--- config.mk ---
export PLATFORM = ihp-sg13g2
export DESIGN_NAME = muladd_acc
export DESIGN_NICKNAME = d
export VERILOG_FILES = /design/src/rtl/muladd_pkg.sv /design/src/rtl/muladd_mult.sv /design/src/rtl/muladd_acc.sv
export SDC_FILE = /design/constraint.sdc
export NUM_CORES = 1
export LEC_CHECK = 0
export BUFFER_PORTS_ARGS = -buffer_cell sg13g2_buf_2
export CAP_MARGIN = 20
export CORE_MARGIN = 35
export CORE_UTILIZATION = 30
export DETAILED_ROUTE_END_ITERATION = 8
export GPL_TIMING_DRIVEN = 0
export SLEW_MARGIN = 25
export SYNTH_ARGS = -nofsm -noshare
export SYNTH_HDL_FRONTEND = slang
export SYNTH_HIERARCHICAL = 1
export SYNTH_SLANG_ARGS = --single-unit
--- constraint.sdc ---
create_clock -name clk -period 6.95 [get_ports clk]
set_input_delay 1.0425 -clock clk [delete_from_list [all_inputs] [get_ports clk]]
set_output_delay 1.0425 -clock clk [all_outputs]
set_load 0.05 [all_outputs]
--- src/rtl/muladd_pkg.sv ---
// Shared types and the shift-and-clamp helper for the multiply-accumulate engine.
package muladd_pkg;

    typedef enum logic [1:0] {
        MULADD_ADD,
        MULADD_SUB,
        MULADD_LOAD,
        MULADD_CLEAR
    } muladd_op_t;

    // Working width of sat_shift; callers sign-extend into it and truncate the result.
    localparam int unsigned SAT_CALC_W = 64;

    function automatic logic signed [SAT_CALC_W-1:0] sat_shift(
        input logic signed [SAT_CALC_W-1:0] v,
        input int unsigned                  shift,
        input int unsigned                  sat_w
    );
        logic signed [SAT_CALC_W-1:0] sh;
        logic signed [SAT_CALC_W-1:0] hi;
        logic signed [SAT_CALC_W-1:0] lo;
        logic signed [SAT_CALC_W-1:0] r;
        sh = v >>> shift;
        hi = (64'sd1 <<< (sat_w - 1)) - 64'sd1;
        lo = -(64'sd1 <<< (sat_w - 1));
        if (sh > hi) begin
            r = hi;
        end else if (sh < lo) begin
            r = lo;
        end else begin
            r = sh;
        end
        return r;
    endfunction

endpackage

--- src/rtl/muladd_mult.sv ---
// Registered signed multiplier forming the stage-1 product; the register loads only when ce_i is high.
module muladd_mult #(
    parameter int unsigned A_W = 16,
    parameter int unsigned B_W = 16
) (
    input  logic                     clk_i,
    input  logic                     ce_i,
    input  logic signed [A_W-1:0]    a_i,
    input  logic signed [B_W-1:0]    b_i,
    output logic signed [A_W+B_W-1:0] p_o
);

    localparam int unsigned PW = A_W + B_W;

`ifdef MULADD_ICE40
    logic [15:0] a16;
    logic [15:0] b16;
    logic [31:0] o32;

    assign a16 = 16'(a_i);
    assign b16 = 16'(b_i);

    SB_MAC16 #(
        .A_SIGNED                 (1'b1),
        .B_SIGNED                 (1'b1),
        .PIPELINE_16x16_MULT_REG2 (1'b1),
        .TOPOUTPUT_SELECT         (2'b11),
        .BOTOUTPUT_SELECT         (2'b11)
    ) u_mac (
        .CLK        (clk_i),
        .CE         (ce_i),
        .C          (16'h0000),
        .A          (a16),
        .B          (b16),
        .D          (16'h0000),
        .AHOLD      (1'b0),
        .BHOLD      (1'b0),
        .CHOLD      (1'b0),
        .DHOLD      (1'b0),
        .IRSTTOP    (1'b0),
        .IRSTBOT    (1'b0),
        .ORSTTOP    (1'b0),
        .ORSTBOT    (1'b0),
        .OLOADTOP   (1'b0),
        .OLOADBOT   (1'b0),
        .ADDSUBTOP  (1'b0),
        .ADDSUBBOT  (1'b0),
        .OHOLDTOP   (1'b0),
        .OHOLDBOT   (1'b0),
        .CI         (1'b0),
        .ACCUMCI    (1'b0),
        .SIGNEXTIN  (1'b0),
        .O          (o32),
        .CO         (),
        .ACCUMCO    (),
        .SIGNEXTOUT ()
    );

    assign p_o = o32[PW-1:0];
`else
    always_ff @(posedge clk_i) begin
        if (ce_i) begin
            p_o <= PW'(a_i) * PW'(b_i);
        end
    end
`endif

endmodule

--- src/rtl/muladd_acc.sv ---
// Multi-channel signed multiply-accumulate: stage 1 registers the op and product,
// stage 2 updates the channel accumulator and the output register in one edge.
module muladd_acc
    import muladd_pkg::*;
#(
    parameter int unsigned CHANNELS = 4,
    parameter int unsigned A_W      = 16,
    parameter int unsigned B_W      = 16,
    parameter int unsigned ACC_W    = 32,
    parameter int unsigned SAT_W    = 16,
    parameter int unsigned SHIFT    = 15,
    localparam int unsigned CH_W    = (CHANNELS > 1) ? $clog2(CHANNELS) : 1
) (
    input  logic                    clk,
    input  logic                    rst,
    input  logic                    in_valid,
    output logic                    in_ready,
    input  logic [CH_W-1:0]         in_ch,
    input  muladd_op_t              in_op,
    input  logic signed [A_W-1:0]   a,
    input  logic signed [B_W-1:0]   b,
    input  logic signed [ACC_W-1:0] c,
    output logic                    out_valid,
    input  logic                    out_ready,
    output logic [CH_W-1:0]         out_ch,
    output logic [ACC_W-1:0]        out_acc,
    output logic [SAT_W-1:0]        out_sat,
    output logic                    out_ovf
);

    localparam int unsigned PW = A_W + B_W;
    localparam int unsigned XW = ACC_W + 1;
    localparam logic [CH_W:0] CH_LIM = (CH_W+1)'(CHANNELS);

    logic                    s1_valid_q;
    logic [CH_W-1:0]         s1_ch_q;
    muladd_op_t              s1_op_q;
    logic signed [ACC_W-1:0] s1_c_q;
    logic signed [PW-1:0]    s1_p;

    logic signed [ACC_W-1:0] acc_q [CHANNELS];

    logic                    out_valid_q;
    logic [CH_W-1:0]         out_ch_q;
    logic [ACC_W-1:0]        out_acc_q;
    logic [SAT_W-1:0]        out_sat_q;
    logic                    out_ovf_q;

    logic                    accept;
    logic                    advance;
    logic                    ch_ok;
    logic signed [ACC_W-1:0] cur;
    logic signed [XW-1:0]    exact;
    logic signed [ACC_W-1:0] acc_d;
    logic                    ovf_d;
    logic [SAT_W-1:0]        sat_d;

    assign advance  = s1_valid_q && (!out_valid_q || out_ready);
    assign in_ready = !s1_valid_q || advance;
    assign accept   = in_valid && in_ready;

    muladd_mult #(
        .A_W (A_W),
        .B_W (B_W)
    ) u_mult (
        .clk_i (clk),
        .ce_i  (accept),
        .a_i   (a),
        .b_i   (b),
        .p_o   (s1_p)
    );

    always_ff @(posedge clk) begin
        if (rst) begin
            s1_valid_q <= 1'b0;
            s1_ch_q    <= '0;
            s1_op_q    <= MULADD_ADD;
            s1_c_q     <= '0;
        end else if (accept) begin
            s1_valid_q <= 1'b1;
            s1_ch_q    <= in_ch;
            s1_op_q    <= in_op;
            s1_c_q     <= c;
        end else if (advance) begin
            s1_valid_q <= 1'b0;
        end
    end

    // Out-of-range channels compute from zero and never write the array.
    always_comb begin
        ch_ok = ({1'b0, s1_ch_q} < CH_LIM);
        cur   = '0;
        if (ch_ok) begin
            cur = acc_q[s1_ch_q];
        end
        exact = '0;
        unique case (s1_op_q)
            MULADD_ADD:   exact = XW'(cur) + XW'(s1_p);
            MULADD_SUB:   exact = XW'(cur) - XW'(s1_p);
            MULADD_LOAD:  exact = XW'(s1_c_q) + XW'(s1_p);
            MULADD_CLEAR: exact = '0;
            default:      exact = '0;
        endcase
        acc_d = exact[ACC_W-1:0];
        ovf_d = (s1_op_q != MULADD_CLEAR) && (exact[ACC_W] != exact[ACC_W-1]);
        sat_d = SAT_W'(sat_shift(SAT_CALC_W'(acc_d), SHIFT, SAT_W));
    end

    always_ff @(posedge clk) begin
        if (rst) begin
            for (int unsigned i = 0; i < CHANNELS; i++) begin
                acc_q[i] <= '0;
            end
        end else if (advance && ch_ok) begin
            acc_q[s1_ch_q] <= acc_d;
        end
    end

    always_ff @(posedge clk) begin
        if (rst) begin
            out_valid_q <= 1'b0;
            out_ch_q    <= '0;
            out_acc_q   <= '0;
            out_sat_q   <= '0;
            out_ovf_q   <= 1'b0;
        end else if (advance) begin
            out_valid_q <= 1'b1;
            out_ch_q    <= s1_ch_q;
            out_acc_q   <= acc_d;
            out_sat_q   <= sat_d;
            out_ovf_q   <= ovf_d;
        end else if (out_ready) begin
            out_valid_q <= 1'b0;
        end
    end

    assign out_valid = out_valid_q;
    assign out_ch    = out_ch_q;
    assign out_acc   = out_acc_q;
    assign out_sat   = out_sat_q;
    assign out_ovf   = out_ovf_q;

endmodule

==> results of run 1 <==
==> per-layer routing <==
layer   up-vias  share of wire, %
Metal1    14800                 -
Metal5        -             0.064
Metal3      930                45
Metal4       17               5.4
Metal2    13200                49
==> cell usage after synthesis (19+ instances only) <==
master      n  area, sq um
a21o_1     81         1030
buf_8      22          519
nand2_1   674         4890
and2_1    113         1030
o21ai_1   446         4050
mux4_1     32         1220
xor2_1    140         2030
a221oi_1   38          552
nand2b_1   85          771
nor2b_1    50          454
buf_4      30          435
nor3_1     67          608
buf_2      80          726
a22oi_1    86          933
nand4_1    47          512
mux2_1     69         1250
nand3_1   121         1100
xnor2_1   507         7360
nor2_1    316         2290
dfrbpq_1  250        12200
or2_1      96          871
inv_1     134          729
nor4_1     19          207
buf_1     288         2090
a21oi_1   237         2150
==> cell type report <==
cell class | count | share of cell area, %
flip-flops and latches | 250 | 21.2
tie cells | 250 | 3.13
inverters | 135 | 1.27
plain buffers | 429 | 7.22
clock buffers | 42 | 3.29
repair buffers | 288 | 3.91
multi-input cells | 3329 | 60.0
==> sequential cells by signal (all words and copies together), names as in the netlist, named ones only <==
signal / cells
out_acc: 32
out_ch: 2
s1_op_q: 2
u_mult/p_o: 32
out_ovf: 1
s1_ch_q: 2
out_valid: 1
s1_c_q: 32
out_sat: 15
s1_valid_q: 1
acc_q: 128
==> cells by family (layout without fill, tap and decap cells) <==
group,after synthesis,in the layout,synth area share (%)
buf+inv,564,894,9.47
other cells,2,250,0.0280
compound gates,901,901,17.1
flops,250,250,23.6
mux,103,103,4.84
simple gates,1678,1678,26.8
xor+xnor,647,647,18.1
==> metrics by stage <==
step / instance area (sq um) / utilization (%) / setup WS, ns
final: 57900 / 33.8 / 0.822
after global routing: 57900 / 33.8 / 0.310
after CTS: 57900 / 33.8 / 0.833
after detailed placement: 56000 / 32.7 / 0.571
after global placement: 54600 / 31.9 / 1.05
after floorplan: 53700 / - / 1.86
==> power by group <==
part | switching [W] | total, W | internal [W]
registers | 0.0000775 | 0.00239 | 0.00231
clock network | 0.000454 | 0.00134 | 0.000880
logic | 0.00353 | 0.00641 | 0.00287
==> critical path: cells and delay by family <==
family                    cells  cell delay (ns)
buffers and inverters         9             1.29
AOI/OAI and AO/OA            10             1.51
muxes                         2             0.32
xor gates and xnor gates     10             1.71
and+or+nand+nor               4             0.38
==> final timing paths <==
| kind | cells past startpoint | start | to | slack, ns |
|---|---|---|---|---|
| setup / recovery | 35 | a[0] | u_mult/p_o[31] | 0.82 |
| hold / removal | 2 | acc_q[0][12] | acc_q[0][12] | 0.29 |
| setup reg to reg | 25 | flip-flop | out_sat[5] | 1.98 |
| hold reg to reg | 2 | acc_q[0][12] | acc_q[0][12] | 0.29 |
==> out/results.tsv, run 1 <==
stage	metric	value	unit
status	status	finished clean	
layout	Post-Layout Cell Count	4723	
timing	TNS Setup	0	ns
clock_network	setup bufs post-CTS	0	
drt	Metal2 Routed Length	66.6	mm
timing	crit share post-route	88.2	%
layout	share of cells above drive strength 1	6.84	%
critical_path	crit end category	flip-flop	
global_routing	initial antenna violation count	0	
critical_path	worst endpoint required time	7.09	ns
critical_path	Top cell by count, worst path	xnor2_1	
global_routing	Overall Global Routing Usage	7.14	%
layout	filler instances	11400	
timing	slew at the pin closest to its max-slew limit	0.525	ns
timing	max-slew violation count	0	
synthesis	post-synthesis area per instance	12.5	sq um
drt	DRC violations left	0	
placed_design	gpl congestion	0.505	
layout	ant diodes	0	
synthesis	synthesized instance count	4145	
layout	area grow syn2layout	11.5	%
global_routing	first-pass GRT wire length	200	mm
critical_path	CP arrival	6.26	ns
critical_path	Crit Path Max Fanout	8	
global_routing	GR peak layer	Metal2	
critical_path	CP Class	in -> reg	
synthesis	Top FF cell, synth	dfrbpq_1	
drt	Routed Metal4 length	7.25	mm
drt	Vias/cell	6.14	
drt	drt pass-1 iters	5	
layout	final net count	4796	
layout	most frequent cells in the layout	674 x nand2_1, 507 x xnor2_1, 480 x buf_1	
critical_path	Slowest-stage cell, CP	buf_1	
critical_path	CP Launch Type	input port	
timing	WHS	0.286	ns
floorplanning	Tap Cells	0	
timing	Final Hold Viols	0	
drt	post-route ant nets	0	
flow_run	maxcap violations	0	
global_routing	GR Util Metal4	0.250	%
critical_path	CP peak stage delay	0.25	ns
global_routing	grt Metal2 use	16.9	%
placed_design	Post-Place Cells	4681	
placed_design	Buffers on Ports	96	
clock_network	clk buf depth	3	
drt	number of DRC markers in iteration 0	1794	
synthesis	Mapped Area	51900	sq um
clock_network	root buf cell	buf_16	
synthesis	Seq/Total Area, Yosys	23.6	%
layout	area of the multi-input gates	34700	sq um
floorplanning	# IOs	125	
timing	slew margin rel.	79.1	%
global_routing	number of global-route vias before repair	28000	
synthesis	Distinct cells, synth	45	
clock_network	hold-fix buffer count after cts	0	
clock_network	CTS resizes	0	
floorplanning	Initial Util	30.3	%
timing	Final setup violation count	0	
clock_network	CTS tree	done	
floorplanning	die footprint	236000	sq um
pwr	Peak VDD IR	0.00613	V
drt	total number of vias	29000	
clock_network	TritonCTS Buffers	41	
timing	max-fanout violation count	0	
floorplanning	die width	486	um
global_routing	grt Metal3 use	11.9	%
placed_design	Final HPWL DP	115	mm
floorplanning	core area	171000	sq um
clock_network	clock latency on the worst-skew pair	0.26	ns
global_routing	largest net degree at the start of global routing	9	
drt	Avg WL per Cell	28.6	um
hold_path	Hold Crit Class	reg -> reg	
floorplanning	row cnt	109	
clock_network	clock transition at the registers of the reported paths	0.03	ns
floorplanning	Die H	486	um
clock_network	clock net sink count	250	
pwr	Pwr Density	175	nW/um^2
drt	drt total wl	135	mm
timing	Clock Skew	0.00922	ns
layout	most common cell after layout, fill and taps aside	nand2_1	
layout	sequential cell area	12200	sq um
pwr	Final Power	0.0101	W
synthesis	synth warn	4	
drt	DR WL Metal3	61.4	mm
global_routing	Congestion Overflow GR	0	
timing	Highest Clock Rate	163	MHz
pwr	static leakage	7340	nW
clock_network	CTS HTree Levels	3	
timing	RSZ-0062 raised after global routing	no	
synthesis	number of synthesized register bits	250	
timing	Tmin final	6.13	ns
Note: power is estimated with default switching activity, not from simulation.
==> run 2: changes to the inputs <==
SYNTH_HIERARCHICAL = default   (was 1)
==> run 2 against run 1 <==
  * Non-clock buffer count down 35
  * Total power fell by 6.2%
  * First-iteration DRC count down 23%
  * Critical path type unchanged
  * Highest routed layer unchanged
==> out/results.tsv, run 2 <==
stage	metric	value	unit
layout	most flop-heavy register	acc_q	
critical_path	CP Class	in -> reg	
synthesis	synth warn	1	
synthesis	compound-gate portion of the synthesized area	17.4	%
synthesis	Synth area leaders	dfrbpq_1 25%, xnor2_1 15%, nand2_1 9.3%	
timing	Highest Clock Rate	163	MHz
hold_path	Hold Crit Depth	2	
clock_network	clock transition at the registers of the reported paths	0.02	ns
layout	most common cell after layout, fill and taps aside	nand2_1	
placed_design	gpl congestion	0.502	
hold_path	Hold Crit Start	acc_q[3][26]	
timing	max-fanout violation count	0	
layout	area grow syn2layout	12.1	%
drt	drt total wl	123	mm
clock_network	hold-fix buffer count after cts	0	
placed_design	Final HPWL DP	105	mm
placed_design	Post-Place Cell Area	53100	sq um
layout	final net count	4565	
layout	utilization after layout	34.0	%
critical_path	R2R setup slack	1.33	ns
critical_path	Slowest-stage cell, CP	o21ai_1	
drt	number of DRC markers in iteration 0	1385	
floorplanning	row cnt	106	
floorplanning	die width	475	um
clock_network	TritonCTS Buffers	41	
global_routing	number of global-route vias before repair	26300	
critical_path	CP Launch Type	input port	
synthesis	Synth top area share	24.9	%
timing	slew margin rel.	81.2	%
global_routing	first-pass GRT wire length	183	mm
hold_path	Hold Crit Endpoint	acc_q[3][26]	
synthesis	Mapped Area	49100	sq um
floorplanning	# IOs	125	
floorplanning	Initial Util	30.3	%
drt	Avg WL per Cell	27.4	um
clock_network	clk buf depth	3	
synthesis	Yosys top cell by area	dfrbpq_1	
drt	DRC violations left	0	
synthesis	synthesized instance count	3920	
timing	RSZ-0062 raised after global routing	no	
synthesis	top post-synthesis cells by count	629 x nand2_1, 499 x xnor2_1, 458 x o21ai_1	
critical_path	CP arrival	6.28	ns
floorplanning	Die H	475	um
critical_path	CP peak stage delay	0.29	ns
placed_design	Buffers on Ports	96	
clock_network	clock net sink count	250	
synthesis	number of synthesized register bits	250	
clock_network	CTS resizes	0	
timing	TNS Setup	0	ns
clock_network	root buf cell	buf_16	
clock_network	CTS tree	done	
timing	Final setup violation count	0	
critical_path	crit end category	flip-flop	
floorplanning	die footprint	225000	sq um
critical_path	Worst R2R Path Depth	38	
layout	max FFs per register	128	
layout	finished layout cell area	55100	sq um
pwr	Peak VDD IR	0.0138	V
synthesis	Seq/Total Area, Yosys	24.9	%
critical_path	reg2reg end	out_sat[1]	
clock_network	setup bufs post-CTS	0	
global_routing	largest net degree at the start of global routing	9	
drt	total number of vias	26800	
timing	crit share post-route	88.3	%
timing	Final Hold Viols	0	
hold_path	Hold Crit Class	reg -> reg	
synthesis	main combinational cell family by area after synthesis	simple AND/OR/NAND/NOR gates	
synthesis	xor/xnor share of the synthesized area	19.0	%
clock_network	clock latency on the worst-skew pair	0.26	ns
global_routing	initial antenna violation count	0	
synthesis	Simple-Gate Fraction of Synth Area	26.0	%
flow_run	maxcap violations	0	
layout	ant diodes	0	
timing	slew at the pin closest to its max-slew limit	0.470	ns
layout	area of the multi-input gates	32800	sq um
timing	Tmin final	6.14	ns
synthesis	Top FF cell, synth	dfrbpq_1	
pwr	static leakage	6910	nW
synthesis	count leader, synth	nand2_1	
pwr	Pwr Density	173	nW/um^2
clock_network	CTS HTree Levels	3	
critical_path	Crit Path Max Fanout	8	
timing	Clock Skew	0.0124	ns
timing	max-slew violation count	0	
synthesis	multiplexer share of the synthesized area	4.25	%
layout	most frequent cells in the layout	629 x nand2_1, 508 x buf_1, 499 x xnor2_1	
critical_path	worst endpoint required time	7.09	ns
global_routing	Congestion Overflow GR	0	
drt	Vias/cell	5.97	
layout	share of cells above drive strength 1	5.21	%
synthesis	post-synthesis area per instance	12.5	sq um
layout	sequential cell area	12200	sq um
status	status	finished clean	
global_routing	Overall Global Routing Usage	6.89	%
floorplanning	Tap Cells	0	
drt	drt pass-1 iters	5	
floorplanning	core area	162000	sq um
layout	filler instances	10800	
synthesis	Distinct cells, synth	37	
drt	post-route ant nets	0	
## run 2: cell types whose count changed in the layout (fill, tap and decap cells not counted), moves of 28 or more
cell / previous run / this run
buf_2: 176 / 134
nand3b_1: 14 / 74
nand3_1: 121 / 46
and2_1: 113 / 80
nand2b_1: 85 / 135
buf_1: 480 / 508
nor2b_1: 50 / 80
nand2_1: 674 / 629
## run 2: worst max path at each step
stage | endpoint | slack, ns | start | cells past startpoint
3_3_place_gp | u_mult.p_o[31] | 1.23 | b[2] | 32
2_1_floorplan | u_mult.p_o[27] | 2.07 | a[1] | 32
3_5_place_dp | u_mult.p_o[31] | 0.58 | b[3] | 35
6_report | u_mult.p_o[31] | 0.81 | b[3] | 35
5_1_grt | u_mult.p_o[31] | 0.32 | b[3] | 35
4_1_cts | u_mult.p_o[31] | 0.85 | b[3] | 35
## run 2: critical path, delay by kind of cell
kind / cells / cell delay [ns]
AO/OA/AOI/OAI: 14 / 2.03
XOR/XNOR: 6 / 1.03
buffers and inverters: 8 / 1.15
AND/OR/NAND/NOR: 6 / 0.89
multiplexers: 1 / 0.13
## run 2: kinds of logic (layout without fill, tap and decap cells)
group / Yosys count / after routing
simple gates: 1547 / 1547
compound gates: 882 / 882
xor+xnor: 644 / 644
buf+inv: 516 / 839
flops: 250 / 250
mux: 80 / 80
other cells: 1 / 250
## run 2: routing by layer
layer | vias up | GRT usage, % | wire (um)
Metal5 | - | 0 | 65
Metal1 | 14000 | - | -
Metal2 | 12100 | 16.1 | 60200
Metal4 | 9 | 0.230 | 5930
Metal3 | 722 | 11.6 | 56900
## run 2: report_power, final
group / internal, W / switching [W]
clock network: 0.000879 / 0.000445
registers: 0.00225 / 0.0000372
logic: 0.00252 / 0.00337
total: 0.00565 / 0.00385
## run 2: cell type report
| cell class | instances | area share (%) |
|---|---|---|
| tie | 250 | 3.30 |
| buffer | 401 | 6.32 |
| multi-input combinational | 3153 | 59.5 |
| sequential | 250 | 22.2 |
| clock buffer | 42 | 3.46 |
| inverter | 115 | 1.14 |
| timing repair buffer | 281 | 4.02 |
## run 2: per-stage QoR
stage          total power (W)  hold slack, ns  instances  setup slack (ns)
3_3_place_gp           0.00801           0.272       4265              1.23
5_1_grt                 0.0102           0.303       4492             0.323
3_5_place_dp           0.00818           0.280       4450             0.581
2_1_floorplan          0.00711           0.262       4169              2.07
6_report               0.00950           0.285       4492             0.813
4_1_cts                0.00950           0.286       4492             0.851
==> run 3: changes to the inputs <==
CELL_PAD_IN_SITES_DETAIL_PLACEMENT = 0   (was default)
CELL_PAD_IN_SITES_GLOBAL_PLACEMENT = 1   (was default)
PLACE_DENSITY_LB_ADDON = 0.1   (was default)
==> run 3 against run 2 <==
  * Final cell count did not move
  * Clock skew shrank 0.0056 ns
  * Die area did not move
  * Clock power about the same
  * Non-clock buffer count unchanged
  * Highest routed layer unchanged
  * Critical path type unchanged
  * Critical endpoint unchanged
  * Core utilization stayed put
  * First-iteration DRC count is 16% lower
  * Design area is the same
==> out/results.tsv, run 3 (synthesis gave the netlist of run 2 again) <==
stage	metric	value	unit
status	status	finished clean	
drt	DRC violations left	0	
drt	Metal2 Routed Length	73.6	mm
critical_path	CP arrival	6.17	ns
clock_network	root buf cell	buf_16	
drt	total number of vias	26500	
timing	Final setup violation count	0	
floorplanning	Die H	475	um
clock_network	CTS tree	done	
floorplanning	die width	475	um
layout	filler instances	11000	
critical_path	Worst R2R Path Depth	36	
flow_run	maxcap violations	0	
drt	Routed Metal4 length	4.04	mm
drt	DR WL Metal3	61.0	mm
floorplanning	Initial Util	30.3	%
layout	Post-Layout Cell Count	4492	
layout	sequential cell area	12200	sq um
timing	crit share post-route	86.7	%
timing	final setup margin	0.925	ns
critical_path	CP Class	in -> reg	
clock_network	clock transition at the registers of the reported paths	0.02	ns
layout	area grow syn2layout	12.1	%
global_routing	largest net degree at the start of global routing	9	
global_routing	number of global-route vias before repair	26900	
timing	Clock Skew	0.00680	ns
placed_design	gpl congestion	0.495	
placed_design	pre-CTS WS	0.584	ns
placed_design	Final HPWL DP	119	mm
hold_path	Hold Crit Class	reg -> reg	
critical_path	Slowest-stage cell, CP	buf_1	
floorplanning	row cnt	106	
clock_network	CTS HTree Levels	3	
placed_design	Post-Place Cell Area	53100	sq um
drt	number of DRC markers in iteration 0	1158	
floorplanning	Tap Cells	0	
floorplanning	core area	162000	sq um
timing	RSZ-0062 raised after global routing	no	
layout	max FFs per register	128	
global_routing	initial antenna violation count	0	
clock_network	clock net sink count	250	
floorplanning	# IOs	125	
drt	drt total wl	139	mm
placed_design	Post-Place Cells	4450	
global_routing	first-pass GRT wire length	200	mm
layout	most frequent cells in the layout	629 x nand2_1, 508 x buf_1, 499 x xnor2_1	
global_routing	Overall Global Routing Usage	7.83	%
global_routing	Congestion Overflow GR	0	
pwr	Pwr Density	173	nW/um^2
pwr	static leakage	6860	nW
critical_path	Top cell by count, worst path	o21ai_1	
layout	share of cells above drive strength 1	5.21	%
layout	final net count	4565	
clock_network	clock latency on the worst-skew pair	0.27	ns
layout	area of the multi-input gates	32800	sq um
placed_design	Buffers on Ports	96	
clock_network	TritonCTS Buffers	41	
critical_path	crit end category	flip-flop	
timing	Final Hold Viols	0	
drt	drt pass-1 iters	5	
drt	post-route ant nets	0	
clock_network	hold-fix buffer count after cts	0	
clock_network	CTS resizes	0	
timing	slew margin rel.	80.3	%
critical_path	worst endpoint required time	7.10	ns
timing	Tmin final	6.02	ns
pwr	Peak VDD IR	0.0170	V
clock_network	setup bufs post-CTS	0	
timing	TNS Setup	0	ns
timing	max-slew violation count	0	
critical_path	Crit Path Max Fanout	8	
layout	utilization after layout	34.0	%
layout	most common cell after layout, fill and taps aside	nand2_1	
timing	max-fanout violation count	0	
layout	ant diodes	0	
critical_path	CP peak stage delay	0.26	ns
layout	most flop-heavy register	acc_q	
drt	Avg WL per Cell	30.9	um
hold_path	Hold Crit Depth	2	
floorplanning	die footprint	225000	sq um
drt	Vias/cell	5.89	
clock_network	clk buf depth	3	
timing	slew at the pin closest to its max-slew limit	0.494	ns
layout	finished layout cell area	55100	sq um
critical_path	CP Launch Type	input port	
timing	Highest Clock Rate	166	MHz
## run 3: cell counts in the layout (fill, tap and decap cells not counted)
Identical to the previous run, type by type.
## run 3: metrics by stage
step | hold WS [ns] | power, W
finish | 0.284 | 0.00951
global route | 0.298 | 0.0104
CTS | 0.284 | 0.00962
detailed placement | 0.278 | 0.00826
global placement | 0.275 | 0.00818
floorplan | 0.262 | 0.00711
## run 3: where the power goes
| group | internal (W) | switching, W |
|---|---|---|
| logic | 0.00252 | 0.00335 |
| registers | 0.00225 | 0.0000367 |
| clock network | 0.000880 | 0.000464 |
## run 3: layout make-up
class,instances,share of cell area (%)
Multi-Input combinational cell,3153,59.5
Sequential cell,250,22.2
Buffer,401,6.32
Timing Repair Buffer,281,4.02
Clock buffer,42,3.46
Tie cell,250,3.30
Inverter,115,1.14
## run 3: path summary, 6_finish.rpt
| check | startpoint | end | slack, ns |
|---|---|---|---|
| hold / removal | acc_q[3][9] | acc_q[3][9] | 0.28 |
| setup / recovery | b[3] | u_mult.p_o[31] | 0.93 |
| hold reg to reg | acc_q[3][9] | acc_q[3][9] | 0.28 |
| setup reg to reg | flip-flop | out_sat[11] | 1.21 |
## run 3: critical path, delay by kind of cell
family	cells	cell delay [ns]
compound gates	14	1.83
buf+inv	9	1.39
simple gates	8	1.10
xor+xnor	5	0.66
mux	1	0.13
## run 3: routing by layer
metal	vias to the layer above	global-route usage, %	share of wire (%)
Metal1	14000	-	-
Metal2	12100	19.0	53
Metal3	343	12.6	44
Metal4	6	0.295	2.9
Metal5	-	0	0.049
